## src/rtl/drive_pkg.sv

```systemverilog
// Shared types, ASCII command constants and the byte decoder for the
// drive command arbiter.
package drive_pkg;

    typedef enum logic [2:0] {
        STOP  = 3'd0,
        FWD   = 3'd1,
        REV   = 3'd2,
        LEFT  = 3'd3,
        RIGHT = 3'd4
    } drive_cmd_t;

    typedef enum logic [1:0] {
        STOPPED = 2'd0,
        DRIVE   = 2'd1,
        BLOCKED = 2'd2
    } state_t;

    localparam logic [7:0] CMD_F = 8'h46;
    localparam logic [7:0] CMD_B = 8'h42;
    localparam logic [7:0] CMD_L = 8'h4C;
    localparam logic [7:0] CMD_R = 8'h52;
    localparam logic [7:0] CMD_S = 8'h53;

    typedef struct packed {
        logic       ok;
        drive_cmd_t cmd;
    } decode_t;

    // ok=0 marks a byte that is not one of the five drive letters.
    function automatic decode_t decode_byte(input logic [7:0] b);
        decode_t r;
        r.ok  = 1'b1;
        r.cmd = STOP;
        case (b)
            CMD_F:   r.cmd = FWD;
            CMD_B:   r.cmd = REV;
            CMD_L:   r.cmd = LEFT;
            CMD_R:   r.cmd = RIGHT;
            CMD_S:   r.cmd = STOP;
            default: r.ok  = 1'b0;
        endcase
        return r;
    endfunction

endpackage

```

## src/rtl/drive_command_arbiter_if.sv

```systemverilog
// Byte handshake between the UART receive buffer (master) and the arbiter (slave).
interface drive_command_arbiter_if #(
    parameter int DATA_BITS = 8
) ();
    logic [DATA_BITS-1:0] cmd_data;
    logic                 cmd_valid;
    logic                 cmd_ready;

    modport master (output cmd_data, output cmd_valid, input cmd_ready);
    modport slave  (input cmd_data, input cmd_valid, output cmd_ready);
endinterface

```

## src/rtl/prox_sync_debounce.sv

```systemverilog
// Two-flop synchroniser for the proximity flag plus the quiet-time counter
// that decides when an obstacle has really gone away.
module prox_sync_debounce #(
    parameter int unsigned CLEAR_CYCLES = 25_000_000
) (
    input  logic i_clk,
    input  logic i_rst,
    input  logic i_prox_near,
    input  logic i_clear,
    output logic o_prox_s,
    output logic o_prox_clear
);
    localparam logic [31:0] CNT_LAST = 32'(CLEAR_CYCLES - 1);

    logic        r_meta;
    logic        r_sync;
    logic [31:0] r_cnt;

    // Bring the asynchronous proximity flag into the clock domain.
    always_ff @(posedge i_clk or posedge i_rst) begin
        if (i_rst) begin
            r_meta <= 1'b0;
            r_sync <= 1'b0;
        end else begin
            r_meta <= i_prox_near;
            r_sync <= r_meta;
        end
    end

    // Count consecutive clear cycles; any near sample restarts the window.
    always_ff @(posedge i_clk or posedge i_rst) begin
        if (i_rst) begin
            r_cnt <= '0;
        end else if (i_clear || r_sync) begin
            r_cnt <= '0;
        end else if (r_cnt != CNT_LAST) begin
            r_cnt <= r_cnt + 32'd1;
        end
    end

    assign o_prox_s     = r_sync;
    // The final cycle of the window must itself be clear.
    assign o_prox_clear = !r_sync && (r_cnt == CNT_LAST);

endmodule

```

## src/rtl/drive_command_arbiter.sv

```systemverilog
// Decodes one ASCII drive byte per UART frame into a motor command, with a
// proximity override on forward motion and a command watchdog.
//
// state   | meaning
// STOPPED | motors stopped, waiting for a motion byte
// DRIVE   | motors running the latched command, watchdog counting
// BLOCKED | forward blocked by an obstacle, motors stopped
module drive_command_arbiter
    import drive_pkg::*;
#(
    parameter int unsigned CLK_HZ       = 50_000_000,
    parameter int unsigned TIMEOUT_MS   = 500,
    parameter int unsigned CLEAR_CYCLES = 25_000_000,
    parameter int unsigned DATA_BITS    = 8
) (
    input  logic                    i_clk_50,
    input  logic                    i_reset,
    drive_command_arbiter_if.slave  cmd_bus,
    input  logic                    i_prox_near,
    output drive_cmd_t              o_drive_cmd,
    output logic                    o_blocked,
    output logic                    o_timeout_pulse,
    output logic [7:0]              o_bad_cmd_count
);
    localparam logic [31:0] TIMEOUT_CYCLES = 32'((CLK_HZ / 1000) * TIMEOUT_MS);
    // Expiry is decided on the edge where the count would reach TIMEOUT_CYCLES-1.
    localparam logic [31:0] WD_LAST        = TIMEOUT_CYCLES - 32'd2;

    state_t               r_state;
    drive_cmd_t           r_drive;
    logic                 r_ready;
    logic                 r_valid_q;
    logic                 r_blocked;
    logic                 r_pulse;
    logic [7:0]           r_bad;
    logic [31:0]          r_wd;

    logic [DATA_BITS-1:0] w_data;
    decode_t              w_dec;
    logic                 w_accept;
    logic                 w_motion;
    logic                 w_is_stop;
    logic                 w_bad;
    logic                 w_fwd_in;
    logic                 w_block;
    logic                 w_blk_release;
    logic                 w_prox_s;
    logic                 w_prox_clear;
    logic                 w_clear;

    assign w_data        = cmd_bus.cmd_data;
    assign w_dec         = decode_byte(8'(w_data));
    assign w_accept      = cmd_bus.cmd_valid && !r_valid_q && r_ready;
    assign w_motion      = w_accept && w_dec.ok && (w_dec.cmd != STOP);
    assign w_is_stop     = w_accept && w_dec.ok && (w_dec.cmd == STOP);
    assign w_bad         = w_accept && !w_dec.ok;
    assign w_fwd_in      = w_motion && (w_dec.cmd == FWD);
    // Latched or incoming forward under an obstacle wins over any byte.
    assign w_block       = w_prox_s && (w_fwd_in || ((r_state == DRIVE) && (r_drive == FWD)));
    assign w_blk_release = (r_state == BLOCKED) && w_motion && (w_dec.cmd != FWD);
    // Quiet window only runs while blocked and restarts on every new block.
    assign w_clear       = (r_state != BLOCKED) || w_blk_release;

    prox_sync_debounce #(
        .CLEAR_CYCLES (CLEAR_CYCLES)
    ) u_prox (
        .i_clk        (i_clk_50),
        .i_rst        (i_reset),
        .i_prox_near  (i_prox_near),
        .i_clear      (w_clear),
        .o_prox_s     (w_prox_s),
        .o_prox_clear (w_prox_clear)
    );

    // Control FSM with watchdog, edge detect and bad-byte counter; all outputs registered.
    always_ff @(posedge i_clk_50 or posedge i_reset) begin
        if (i_reset) begin
            r_state   <= STOPPED;
            r_drive   <= STOP;
            r_ready   <= 1'b0;
            r_valid_q <= 1'b1;
            r_blocked <= 1'b0;
            r_pulse   <= 1'b0;
            r_bad     <= 8'd0;
            r_wd      <= 32'd0;
        end else begin
            r_valid_q <= cmd_bus.cmd_valid;
            r_ready   <= 1'b1;
            r_pulse   <= 1'b0;
            if (w_bad && (r_bad != 8'hFF)) begin
                r_bad <= r_bad + 8'd1;
            end
            case (r_state)
                STOPPED: begin
                    if (w_block) begin
                        r_state   <= BLOCKED;
                        r_blocked <= 1'b1;
                    end else if (w_motion) begin
                        r_state <= DRIVE;
                        r_drive <= w_dec.cmd;
                        r_wd    <= 32'd0;
                    end
                end
                DRIVE: begin
                    if (w_block) begin
                        r_state   <= BLOCKED;
                        r_blocked <= 1'b1;
                        r_drive   <= STOP;
                    end else if (w_motion) begin
                        r_drive <= w_dec.cmd;
                        r_wd    <= 32'd0;
                    end else if (w_is_stop) begin
                        r_state <= STOPPED;
                        r_drive <= STOP;
                    end else if (r_wd == WD_LAST) begin
                        r_state <= STOPPED;
                        r_drive <= STOP;
                        r_pulse <= 1'b1;
                    end else begin
                        r_wd <= r_wd + 32'd1;
                    end
                end
                BLOCKED: begin
                    if (w_blk_release) begin
                        r_state   <= DRIVE;
                        r_blocked <= 1'b0;
                        r_drive   <= w_dec.cmd;
                        r_wd      <= 32'd0;
                    end else if (w_prox_clear) begin
                        r_state   <= STOPPED;
                        r_blocked <= 1'b0;
                    end
                end
                default: begin
                    r_state   <= STOPPED;
                    r_drive   <= STOP;
                    r_blocked <= 1'b0;
                end
            endcase
        end
    end

    assign cmd_bus.cmd_ready = r_ready;
    assign o_drive_cmd       = r_drive;
    assign o_blocked         = r_blocked;
    assign o_timeout_pulse   = r_pulse;
    assign o_bad_cmd_count   = r_bad;

endmodule
```

## src/flat_wrapper.sv

```systemverilog
// flat-port wrapper written by rule: the top's interface ports become plain ports
module drive_command_arbiter_flat import drive_pkg::*;
#(
    parameter int unsigned CLK_HZ       = 50_000_000,
    parameter int unsigned TIMEOUT_MS   = 500,
    parameter int unsigned CLEAR_CYCLES = 25_000_000,
    parameter int unsigned DATA_BITS    = 8
)
  (i_clk_50, i_reset, i_prox_near, o_drive_cmd, o_blocked, o_timeout_pulse, o_bad_cmd_count, cmd_bus_cmd_data, cmd_bus_cmd_valid, cmd_bus_cmd_ready);
  drive_command_arbiter_if #(.DATA_BITS(DATA_BITS)) cmd_bus_i ();
  input  logic i_clk_50;
  input  logic i_reset;
  input  logic i_prox_near;
  output drive_cmd_t o_drive_cmd;
  output logic o_blocked;
  output logic o_timeout_pulse;
  output logic [7:0] o_bad_cmd_count;
  input wire logic [$bits(cmd_bus_i.cmd_data)-1:0] cmd_bus_cmd_data;
  input wire logic [$bits(cmd_bus_i.cmd_valid)-1:0] cmd_bus_cmd_valid;
  output wire logic [$bits(cmd_bus_i.cmd_ready)-1:0] cmd_bus_cmd_ready;
  assign cmd_bus_i.cmd_data = cmd_bus_cmd_data;
  assign cmd_bus_i.cmd_valid = cmd_bus_cmd_valid;
  assign cmd_bus_cmd_ready = cmd_bus_i.cmd_ready;
  drive_command_arbiter #(.CLK_HZ(CLK_HZ), .TIMEOUT_MS(TIMEOUT_MS), .CLEAR_CYCLES(CLEAR_CYCLES), .DATA_BITS(DATA_BITS)) u_core (.i_clk_50(i_clk_50), .i_reset(i_reset), .cmd_bus(cmd_bus_i), .i_prox_near(i_prox_near), .o_drive_cmd(o_drive_cmd), .o_blocked(o_blocked), .o_timeout_pulse(o_timeout_pulse), .o_bad_cmd_count(o_bad_cmd_count));
endmodule
```

## config.mk

```make
export PLATFORM = ihp-sg13g2
export DESIGN_NAME = drive_command_arbiter_flat
export DESIGN_NICKNAME = d
export VERILOG_FILES = /design/src/rtl/drive_pkg.sv /design/src/rtl/drive_command_arbiter_if.sv /design/src/rtl/prox_sync_debounce.sv /design/src/rtl/drive_command_arbiter.sv /design/src/flat_wrapper.sv
export SDC_FILE = /design/constraint.sdc
export NUM_CORES = 1
export LEC_CHECK = 0
export ABC_AREA = 1
export CAP_MARGIN = 20
export CORE_MARGIN = 20
export CORE_UTILIZATION = 50
export DETAILED_ROUTE_END_ITERATION = 12
export DONT_BUFFER_PORTS = 1
export PLACE_DENSITY_LB_ADDON = 0.3
export SYNTH_ARGS = -nofsm -noshare
export SYNTH_HDL_FRONTEND = slang
export SYNTH_HIERARCHICAL = 1
export SYNTH_SLANG_ARGS = --single-unit
```

## constraint.sdc

```tcl
create_clock -name i_clk_50 -period 3.33 [get_ports i_clk_50]
set_clock_uncertainty 0.05 [all_clocks]
set_input_delay 0.333 -clock i_clk_50 [delete_from_list [all_inputs] [get_ports i_clk_50]]
set_output_delay 0.333 -clock i_clk_50 [all_outputs]
set_load 0.05 [all_outputs]
```

==> results of run 1 <==
-- kinds of logic (layout without fill, tap and decap cells) --
kind of cell | after synthesis | in the layout | synth area share
AO/OA/AOI/OAI | 70 | 70 | 0.08451
XOR/XNOR | 6 | 6 | 0.01130
buffers and inverters | 100 | 149 | 0.07299
flip-flops | 83 | 83 | 0.5277
multiplexers | 1 | 1 | 0.002355
other | 1 | 1 | 0.0009419
AND/OR/NAND/NOR | 267 | 267 | 0.3002
-- path summary, 6_finish.rpt --
check | end | start | slack (ns) | depth (start not counted)
max | u_core/r_wd[31] | u_core/r_wd[0] | 1.05 | 13
max reg2reg | u_core/r_wd[31] | u_core/r_wd[0] | 1.05 | 13
min in group asynchronous | u_core/u_prox/r_cnt[9] | i_reset | 0.12 | 1
min reg2reg | u_core/u_prox/o_prox_s | u_core/u_prox/r_meta | 0.16 | 0
min | u_core/o_drive_cmd[2] | cmd_bus_cmd_data[4] | 0.07 | 2
max in group asynchronous | u_core/u_prox/r_cnt[31] | i_reset | 2.39 | 4
-- through the flow --
stage               instances  setup WS [ns]  cell area (µm²)    util
floorplan                 528          1.288             7706       -
global placement          545          1.084             7829  0.5227
detailed placement        545         0.9573             7829  0.5227
CTS                       577          1.061             8324  0.5557
global route              577         0.8559             8324  0.5557
finish                    577          1.054             8324  0.5557
-- layout make-up --
| class | count | area [µm²] |
|---|---|---|
| Sequential cell | 83 | 4066 |
| Fill cell | 824 | 6655 |
| Multi-Input combinational cell | 344 | 3070 |
| Clock inverter | 13 | 70.76 |
| Clock buffer | 17 | 391.9 |
| Timing Repair Buffer | 24 | 192.3 |
| Inverter | 95 | 526.2 |
| Tie cell | 1 | 7.258 |
-- flip-flops by register name (all words and copies together) (netlist names) --
signal / count
u_core/o_timeout_pulse: 1
u_core/o_blocked: 1
u_core/r_valid_q: 1
u_core/r_state: 2
u_core/o_drive_cmd: 3
u_core/u_prox/r_cnt: 32
u_core/u_prox/r_meta: 1
u_core/u_prox/o_prox_s: 1
u_core/cmd_bus.cmd_ready: 1
u_core/o_bad_cmd_count: 8
u_core/r_wd: 32
-- report_power, final --
| group | internal, µW | switching [µW] |
|---|---|---|
| registers | 1460 | 120 |
| clock network | 374 | 260 |
| logic | 84.1 | 177 |
-- cell usage in the layout, fill, tap and decap left out, drive strengths merged --
| master | instances |
|---|---|
| a21o | 2 |
| a22oi | 5 |
| o21ai | 36 |
| nand4 | 16 |
| and4 | 1 |
| nand3 | 33 |
| nor2b | 11 |
| a21oi | 27 |
| tiehi | 1 |
| and2 | 2 |
| and3 | 3 |
| or4 | 1 |
| inv | 108 |
| nor4 | 8 |
| xnor2 | 5 |
| dfrbpq | 83 |
| mux2 | 1 |
| nor3 | 31 |
| nand2 | 81 |
| nor2 | 69 |
| buf | 39 |
| dlygate4sd3 | 2 |
| xor2 | 1 |
| nand2b | 8 |
| nand3b | 3 |
-- Yosys cell counts, drive strengths merged --
library cell	instances
o21ai	36
and3	3
a21oi	27
tiehi	1
nand3b	3
and2	2
a22oi	5
nand2b	8
or4	1
nand3	33
nand4	16
a21o	2
nor3	31
dfrbpq	83
nand2	81
and4	1
xor2	1
nor2b	11
inv	95
buf	5
nor2	69
xnor2	5
nor4	8
mux2	1
-- worst max-delay path, cell delays in order (launching register included) --
cell and delay, ns:
dfrbpq_1 0.24, nand3_1 0.20, nor3_2 0.12, nand4_1 0.23, nor3_2 0.13, nand4_1 0.19
nor3_2 0.20, nand4_1 0.28, nor3_2 0.21, nand3_1 0.11, nand2_1 0.06, nand2_2 0.05
nor2b_1 0.07, nor2b_1 0.04
-- metal layers --
metal / vias up / track usage
Metal2: 1574 / 0.1691
Metal4: 0 / 0
Metal1: 1865 / -
Metal3: 41 / 0.09386
Metal5: - / 0
-- repair_timing --
| item | CTS | global route |
|---|---|---|
| setup buffers | 0 | 0 |
| endpoints found under the hold margin | 2 | 0 |
| hold buffers | 2 | 0 |
==> impl_metrics.json, run 1 <==
{
  "status": "complete, but fails checks",
  "failed_checks": "max-fanout violations",
  "drt_iter0_drc": 220,
  "ys_seq_elements": 83,
  "cts_tree": "built",
  "yosys.area.top_type": "dfrbpq_1",
  "finalCriticalPeriod_ns": 2.276,
  "drv_fanout": 1,
  "ios": 26,
  "setup_viol": 0,
  "worst_slew_pin_slew_ns": 0.2883,
  "cts-root-buf": "buf_4",
  "cts_resized": 0,
  "cts_made_buffers": 17,
  "synth_fp_nets": 540,
  "netlist_top_cells_area": "dfrbpq_1, nand2_1, inv_1",
  "drive_above_1_share": 0.06412,
  "wl_metal4_um": 172,
  "final.setup.tns_ns": 0,
  "clkTransAtPathRegs_ns": 0.03,
  "syn_to_final_growth_pct": 8.029,
  "hold_violations": 0,
  "netlist.area_leader.share": 0.5277,
  "cts.sinks": 83,
  "ys_seq_area_frac": 0.5277,
  "syn_area_um2": 7706,
  "ys_types": 30,
  "gp_congestion": 0.4583,
  "vdd_drop_max_mv": 7.382,
  "grt.overflow.total": 0,
  "hold_path_class": "primary input to flop",
  "start_util": 0.5144,
  "num_rows": 32,
  "maxSlewViolCount": 0,
  "wl_um": 11720,
  "grt_antenna_before_repair": 0,
  "grt_max_degree": 17,
  "p_leak_uw": 0.4519,
  "slew_headroom": 0.8850,
  "clk_latency_ns": 0.33,
  "tap_cells": 0,
  "dr_wl_metal3_um": 4782,
  "drtAntennaViolNets": 0,
  "fin_hold_ws_ns": 0.07329,
  "syn-mean-instance-area_um2": 14.59,
  "cp_data_required_time_ns": 3.50,
  "period_share": 0.6834,
  "cp_max_fo": 6,
  "wl_metal2_um": 6763,
  "end_kind": "flop",
  "worstPathArrival_ns": 2.45,
  "hpwl_um": 9032,
  "diodes": 0,
  "via_per_inst": 6.031,
  "grt_pass1_wl_um": 19940,
  "ys_warn_count": 5,
  "cts_buffer_depth": 2,
  "die_w_um": 164.1,
  "num_vias": 3480,
  "rsz0062_at_grt": "false",
  "htree_levels": 4,
  "power.total_uw": 2481,
  "track_usage": 0.06353,
  "maxCapViolCount": 0,
  "drc": 0,
  "fp.dieH_um": 164.1,
  "top_layer": "Metal4",
  "crit_type": "flop to flop",
  "core_area_um2": 14980,
  "max_freq_ghz": 0.4394,
  "io_buffer_count": 0,
  "firstDrtPassIters": 4,
  "avgRoutedWirePerCell_um": 20.31,
  "startpoint_type": "flop",
  "layout.nets": 578,
  "synthCells": 528,
  "fp.dieArea_um2": 26940,
  "grt_pass1_vias": 3468,
  "p_per_area_nw_per_um2": 298.0
}
Power figures use the tool's default switching activity.
==> run 2, diff against run 1 <==
- clock period: 3.33 -> 2.05 ns (I/O delays scaled with it)
==> run 2 against run 1 <==
The flow still finishes with violations (max-fanout violations). Sequential cell count is the same. Worst hold slack lost 0.059 ns. Maximum frequency grew 12%. Utilization grew 4.2 points. Register-to-register slack lost 1.0 ns. Critical path type unchanged.
==> impl_metrics.json, run 2 (synthesis results as in run 1) <==
{
  "gp_congestion": 0.4593,
  "avgRoutedWirePerCell_um": 19.83,
  "syn_to_final_growth_pct": 16.27,
  "fp.dieArea_um2": 26940,
  "vdd_drop_max_mv": 7.361,
  "ios": 26,
  "drv_fanout": 1,
  "via_per_inst": 5.837,
  "cts-root-buf": "buf_4",
  "drc": 0,
  "num_vias": 3823,
  "fp.dieH_um": 164.1,
  "hold_violations": 0,
  "p_sw_uw": 944.3,
  "p_leak_uw": 0.4195,
  "slew_headroom": 0.8892,
  "finalCriticalPeriod_ns": 2.034,
  "startpoint_type": "flop",
  "cp_data_required_time_ns": 2.20,
  "clkTransAtPathRegs_ns": 0.04,
  "p_clk_frac": 0.249,
  "end_kind": "flop",
  "core_area_um2": 14980,
  "layout_commonest_cell": "inv_1",
  "die_w_um": 164.1,
  "layout_common_cells": "inv_1, buf_1, dfrbpq_1",
  "cts_made_buffers": 17,
  "start_util": 0.5144,
  "max_freq_ghz": 0.4916,
  "track_usage": 0.06382,
  "hold_path_class": "primary input to flop",
  "worst_slew_pin_slew_ns": 0.2777,
  "grt_pass1_wl_um": 20080,
  "fin_hold_ws_ns": 0.01391,
  "p_int_uw": 3191,
  "maxCapViolCount": 0,
  "grt_max_degree": 17,
  "worstPathArrival_ns": 2.18,
  "pwr-share-seq": 0.622,
  "rsz0062_at_grt": "true",
  "final_util": 0.5981,
  "status": "complete, but fails checks",
  "switching_share": 0.2284,
  "layout.nets": 656,
  "wl_um": 12990,
  "maxSlewViolCount": 0,
  "num_rows": 32,
  "fillers": 780,
  "drt_iter0_drc": 181,
  "grt_antenna_before_repair": 0,
  "clk_latency_ns": 0.33,
  "setup_viol": 0,
  "io_buffer_count": 0,
  "cts_tree": "built",
  "grt_pass1_vias": 3526,
  "period_share": 0.9923,
  "grt.overflow.total": 0,
  "drive_above_1_share": 0.08550,
  "htree_levels": 4,
  "drtAntennaViolNets": 0,
  "diodes": 0,
  "hpwl_um": 9122,
  "firstDrtPassIters": 4,
  "cts_buffer_depth": 2,
  "cts.sinks": 83,
  "power.total_uw": 4135,
  "crit_type": "flop to flop",
  "cp_max_fo": 3,
  "p_comb_frac": 0.129,
  "tap_cells": 0,
  "p_per_area_nw_per_um2": 461.5,
  "failed_checks": "max-fanout violations"
}
[run 2: final timing paths]
path	start	to	slack, ns	cells past startpoint
hold / removal	cmd_bus_cmd_data[0]	u_core/o_drive_cmd[2]	0.01	3
max in group asynchronous	i_reset	u_core/u_prox/r_cnt[26]	1.40	3
hold reg to reg	u_core/u_prox/r_meta	u_core/u_prox/o_prox_s	0.15	0
setup / recovery	u_core/r_wd[1]	u_core/r_wd[4]	0.02	23
min in group asynchronous	i_reset	u_core/r_wd[25]	0.04	1
setup reg to reg	u_core/r_wd[1]	u_core/r_wd[4]	0.02	23
[run 2: repair_timing]
action	in CTS	in global routing
hold buffers	3	0
setup buffers	0	60
endpoints found under the hold margin	3	0
endpoints found under the setup margin	0	8
gates resized for setup	0	17
[run 2: layout make-up]
| cell class | count | area (µm²) | area share |
|---|---|---|---|
| clock inverter | 13 | 70.76 | 0.007898 |
| tie | 1 | 7.258 | 0.0008100 |
| inverter | 95 | 533.4 | 0.05954 |
| timing repair buffer | 102 | 778.4 | 0.08688 |
| clock buffer | 17 | 391.9 | 0.04374 |
| sequential | 83 | 4072 | 0.4544 |
| multi-input combinational | 344 | 3106 | 0.3467 |
[run 2: power groups by stage]
stage | Combinational (µW) | Clock (µW) | Sequential, µW
2_1_floorplan | 318 | 0 | 2570
3_3_place_gp | 428 | 0 | 2600
3_5_place_dp | 438 | 0 | 2600
4_1_cts | 444 | 1050 | 2570
5_1_grt | 608 | 1120 | 2590
6_report | 534 | 1030 | 2570
[run 2: worst max-delay path: stages (launching register included)]
cell and delay [ns]:
dfrbpq_2 0.19, nand3_1 0.14, buf_1 0.11, buf_1 0.07
buf_1 0.07, buf_1 0.07, buf_1 0.08, buf_1 0.08
buf_1 0.07, buf_1 0.08, buf_1 0.07, buf_1 0.06
buf_1 0.06, buf_1 0.06, buf_1 0.07, buf_1 0.06
buf_1 0.06, buf_1 0.07, buf_1 0.09, inv_2 0.05
nand2_2 0.05, a22oi_1 0.08, nand2_1 0.07, o21ai_1 0.05
[run 2: through the flow]
step	instance area (µm²)	setup TNS, ns	setup WS (ns)	instances
after global routing	8960	-1.227	-0.1526	655
after floorplan	7706	0	0.1357	528
after detailed placement	7954	0	0.09782	562
final	8960	0	0.01587	655
after CTS	8466	0	0.05258	595
after global placement	7954	0	0.1470	562
[run 2: routing by layer]
layer / wire length [µm] / up-vias / part of all wire / GRT usage
Metal2: 7186 / 1676 / 0.55 / 0.1659
Metal5: 0 / - / 0 / 0
Metal4: 662 / 0 / 0.051 / 0
Metal1: - / 2026 / - / -
Metal3: 5139 / 121 / 0.40 / 0.09741
==> run 3, diff against run 2 <==
- CELL_PAD_IN_SITES_DETAIL_PLACEMENT: not set -> 1
- CELL_PAD_IN_SITES_GLOBAL_PLACEMENT: not set -> 1
- CORE_UTILIZATION: 50 -> 49
- clock period: 2.05 -> 1.9 ns (I/O delays scaled with it)
==> run 3 against run 2 <==
The run ends with max-fanout violations, negative setup slack unresolved. Routed wire length grew 23%. Sequential share of layout area grew 0.21 points. Clock power is 12% higher. Worst hold slack better by 0.017 ns. Combinational power grew 35%. Non-clock buffer count down 16. Total power increased by 10%. Critical endpoint is now u_core/r_wd[28]. Highest routed layer unchanged.
==> impl_metrics.json, run 3 (synthesis results as in run 1) <==
{
  "status": "complete, but fails checks",
  "failed_checks": "max-fanout violations, negative setup slack",
  "layout_commonest_cell": "inv_1",
  "slowest_delay_ns": 0.23,
  "drv_fanout": 1,
  "avgRoutedWirePerCell_um": 25.05,
  "hold_path_class": "primary input to async pin",
  "end_kind": "flop",
  "grt_antenna_before_repair": 0,
  "hpwl_um": 10980,
  "setup_viol": 8,
  "dpl_worst_slack_ns": -0.1115,
  "drt_iter0_drc": 209,
  "start_util": 0.5105,
  "p_leak_uw": 0.3527,
  "layout.nets": 640,
  "max_freq_ghz": 0.4737,
  "firstDrtPassIters": 4,
  "finalCriticalPeriod_ns": 2.111,
  "cp_data_required_time_ns": 2.05,
  "rrSetupSlack_ns": -0.21,
  "die_w_um": 165.4,
  "drc": 0,
  "fin_ws_ns": -0.2109,
  "wl_metal4_um": 453,
  "ios": 26,
  "fp.dieH_um": 165.4,
  "clkTransAtPathRegs_ns": 0.04,
  "crit_type": "flop to flop",
  "worstRegToRegCells": 14,
  "grt.overflow.total": 0,
  "placed_cell_area_um2": 8092,
  "top_layer": "Metal4",
  "grt_pass1_vias": 3878,
  "worstPathCellList": "nand3_1 > nor3_2 > nand4_1 > buf_2 > nor3_2 > nand4_1 > nor3_2 > nand4_1 > nor3_2 > buf_1 > nand2_2 > nand2_2 > nand3_1 > o21ai_1",
  "final_util": 0.5905,
  "slew_headroom": 0.8906,
  "cts_buffer_depth": 2,
  "num_vias": 3828,
  "via_per_inst": 5.991,
  "cp_slowest_cell": "nand4_1",
  "wl_um": 16000,
  "cp_max_fo": 5,
  "maxSlewViolCount": 0,
  "num_rows": 32,
  "worstPathArrival_ns": 2.26,
  "cts-root-buf": "buf_4",
  "reg2reg_to": "u_core/r_wd[28]",
  "period_share": 1.111,
  "fin_hold_ws_ns": 0.03090,
  "cts.sinks": 83,
  "worst_r2r_startpoint": "u_core/r_wd[2]",
  "track_usage": 0.07908,
  "gp_congestion": 0.4573,
  "crit_buf_inv": 2,
  "layout_common_cells": "inv_1, dfrbpq_1, nand2_1",
  "maxCapViolCount": 0,
  "worst_slew_pin_slew_ns": 0.2743,
  "core_area_um2": 15100,
  "vdd_drop_max_mv": 8.842,
  "grt_pass1_wl_um": 24490,
  "dr_wl_metal3_um": 5799,
  "tap_cells": 0,
  "hold_violations": 0,
  "drive_above_1_share": 0.09546,
  "diodes": 0,
  "grt_max_degree": 17,
  "syn_to_final_growth_pct": 15.68,
  "final.setup.tns_ns": -1.150,
  "crit_top_cell": "nor3_2",
  "drtAntennaViolNets": 0,
  "rsz0062_at_grt": "true",
  "cts_tree": "built",
  "clk_latency_ns": 0.34,
  "post-route-cell-area_um2": 8914,
  "io_buffer_count": 0,
  "p_per_area_nw_per_um2": 510.9,
  "htree_levels": 4,
  "fp.dieArea_um2": 27360,
  "startpoint_type": "flop",
  "cts_made_buffers": 17,
  "cp_top_family": "simple AND/OR/NAND/NOR gates",
  "wl_metal2_um": 9750
}
run 3: cell types whose count changed in the layout (fill, tap and decap cells not counted), sizes merged:
cell         delta
buf            -17
dlygate4sd3     +1
run 3: area by class of cell:
class                           count  area, µm²
Clock buffer                       17      391.9
Clock inverter                     13      70.76
Fill cell                        1063       6182
Inverter                           95      533.4
Multi-Input combinational cell    344       3104
Sequential cell                    83       4070
Tie cell                            1      7.258
Timing Repair Buffer               86      736.6
run 3: where the power goes:
group          switching, µW  total, µW  internal [µW]
sequential               118       2690           2570
clock                    490       1150            656
combinational            478        722            244
total                   1090       4550           3470
run 3: worst max-delay path by stage:
stage | start | to | slack, ns | cells after the start
floorplan | u_core/r_wd[0] | u_core/r_wd[31] | -0.008 | 13
global placement | u_core/r_wd[2] | u_core/r_wd[29] | -0.02 | 12
detailed placement | u_core/r_wd[2] | u_core/r_wd[29] | -0.11 | 12
CTS | u_core/r_wd[2] | u_core/r_wd[29] | -0.0001 | 12
global route | u_core/r_wd[2] | u_core/r_wd[28] | -0.37 | 14
finish | u_core/r_wd[2] | u_core/r_wd[28] | -0.21 | 14
run 3: what timing repair did:
item                                    in CTS  in global routing
hold buffers                                 4                  0
endpoints found under the setup margin       7                 18
setup buffers                               26                 14
hold endpoints to repair                     3                  0
pin swaps                                    1                  7
gates resized for setup                      1                 18
run 3: through the flow:
step                cells  total power [µW]
global placement      574              3354
floorplan             528              3118
detailed placement    574              3386
global route          639              4737
finish                639              4554
CTS                   634              4538
run 3: routing by layer:
layer | up-vias | global-route usage
Metal1 | 1996 | -
Metal2 | 1753 | 0.2265
Metal3 | 79 | 0.1037
Metal4 | 0 | 0.0006731
Metal5 | - | 0
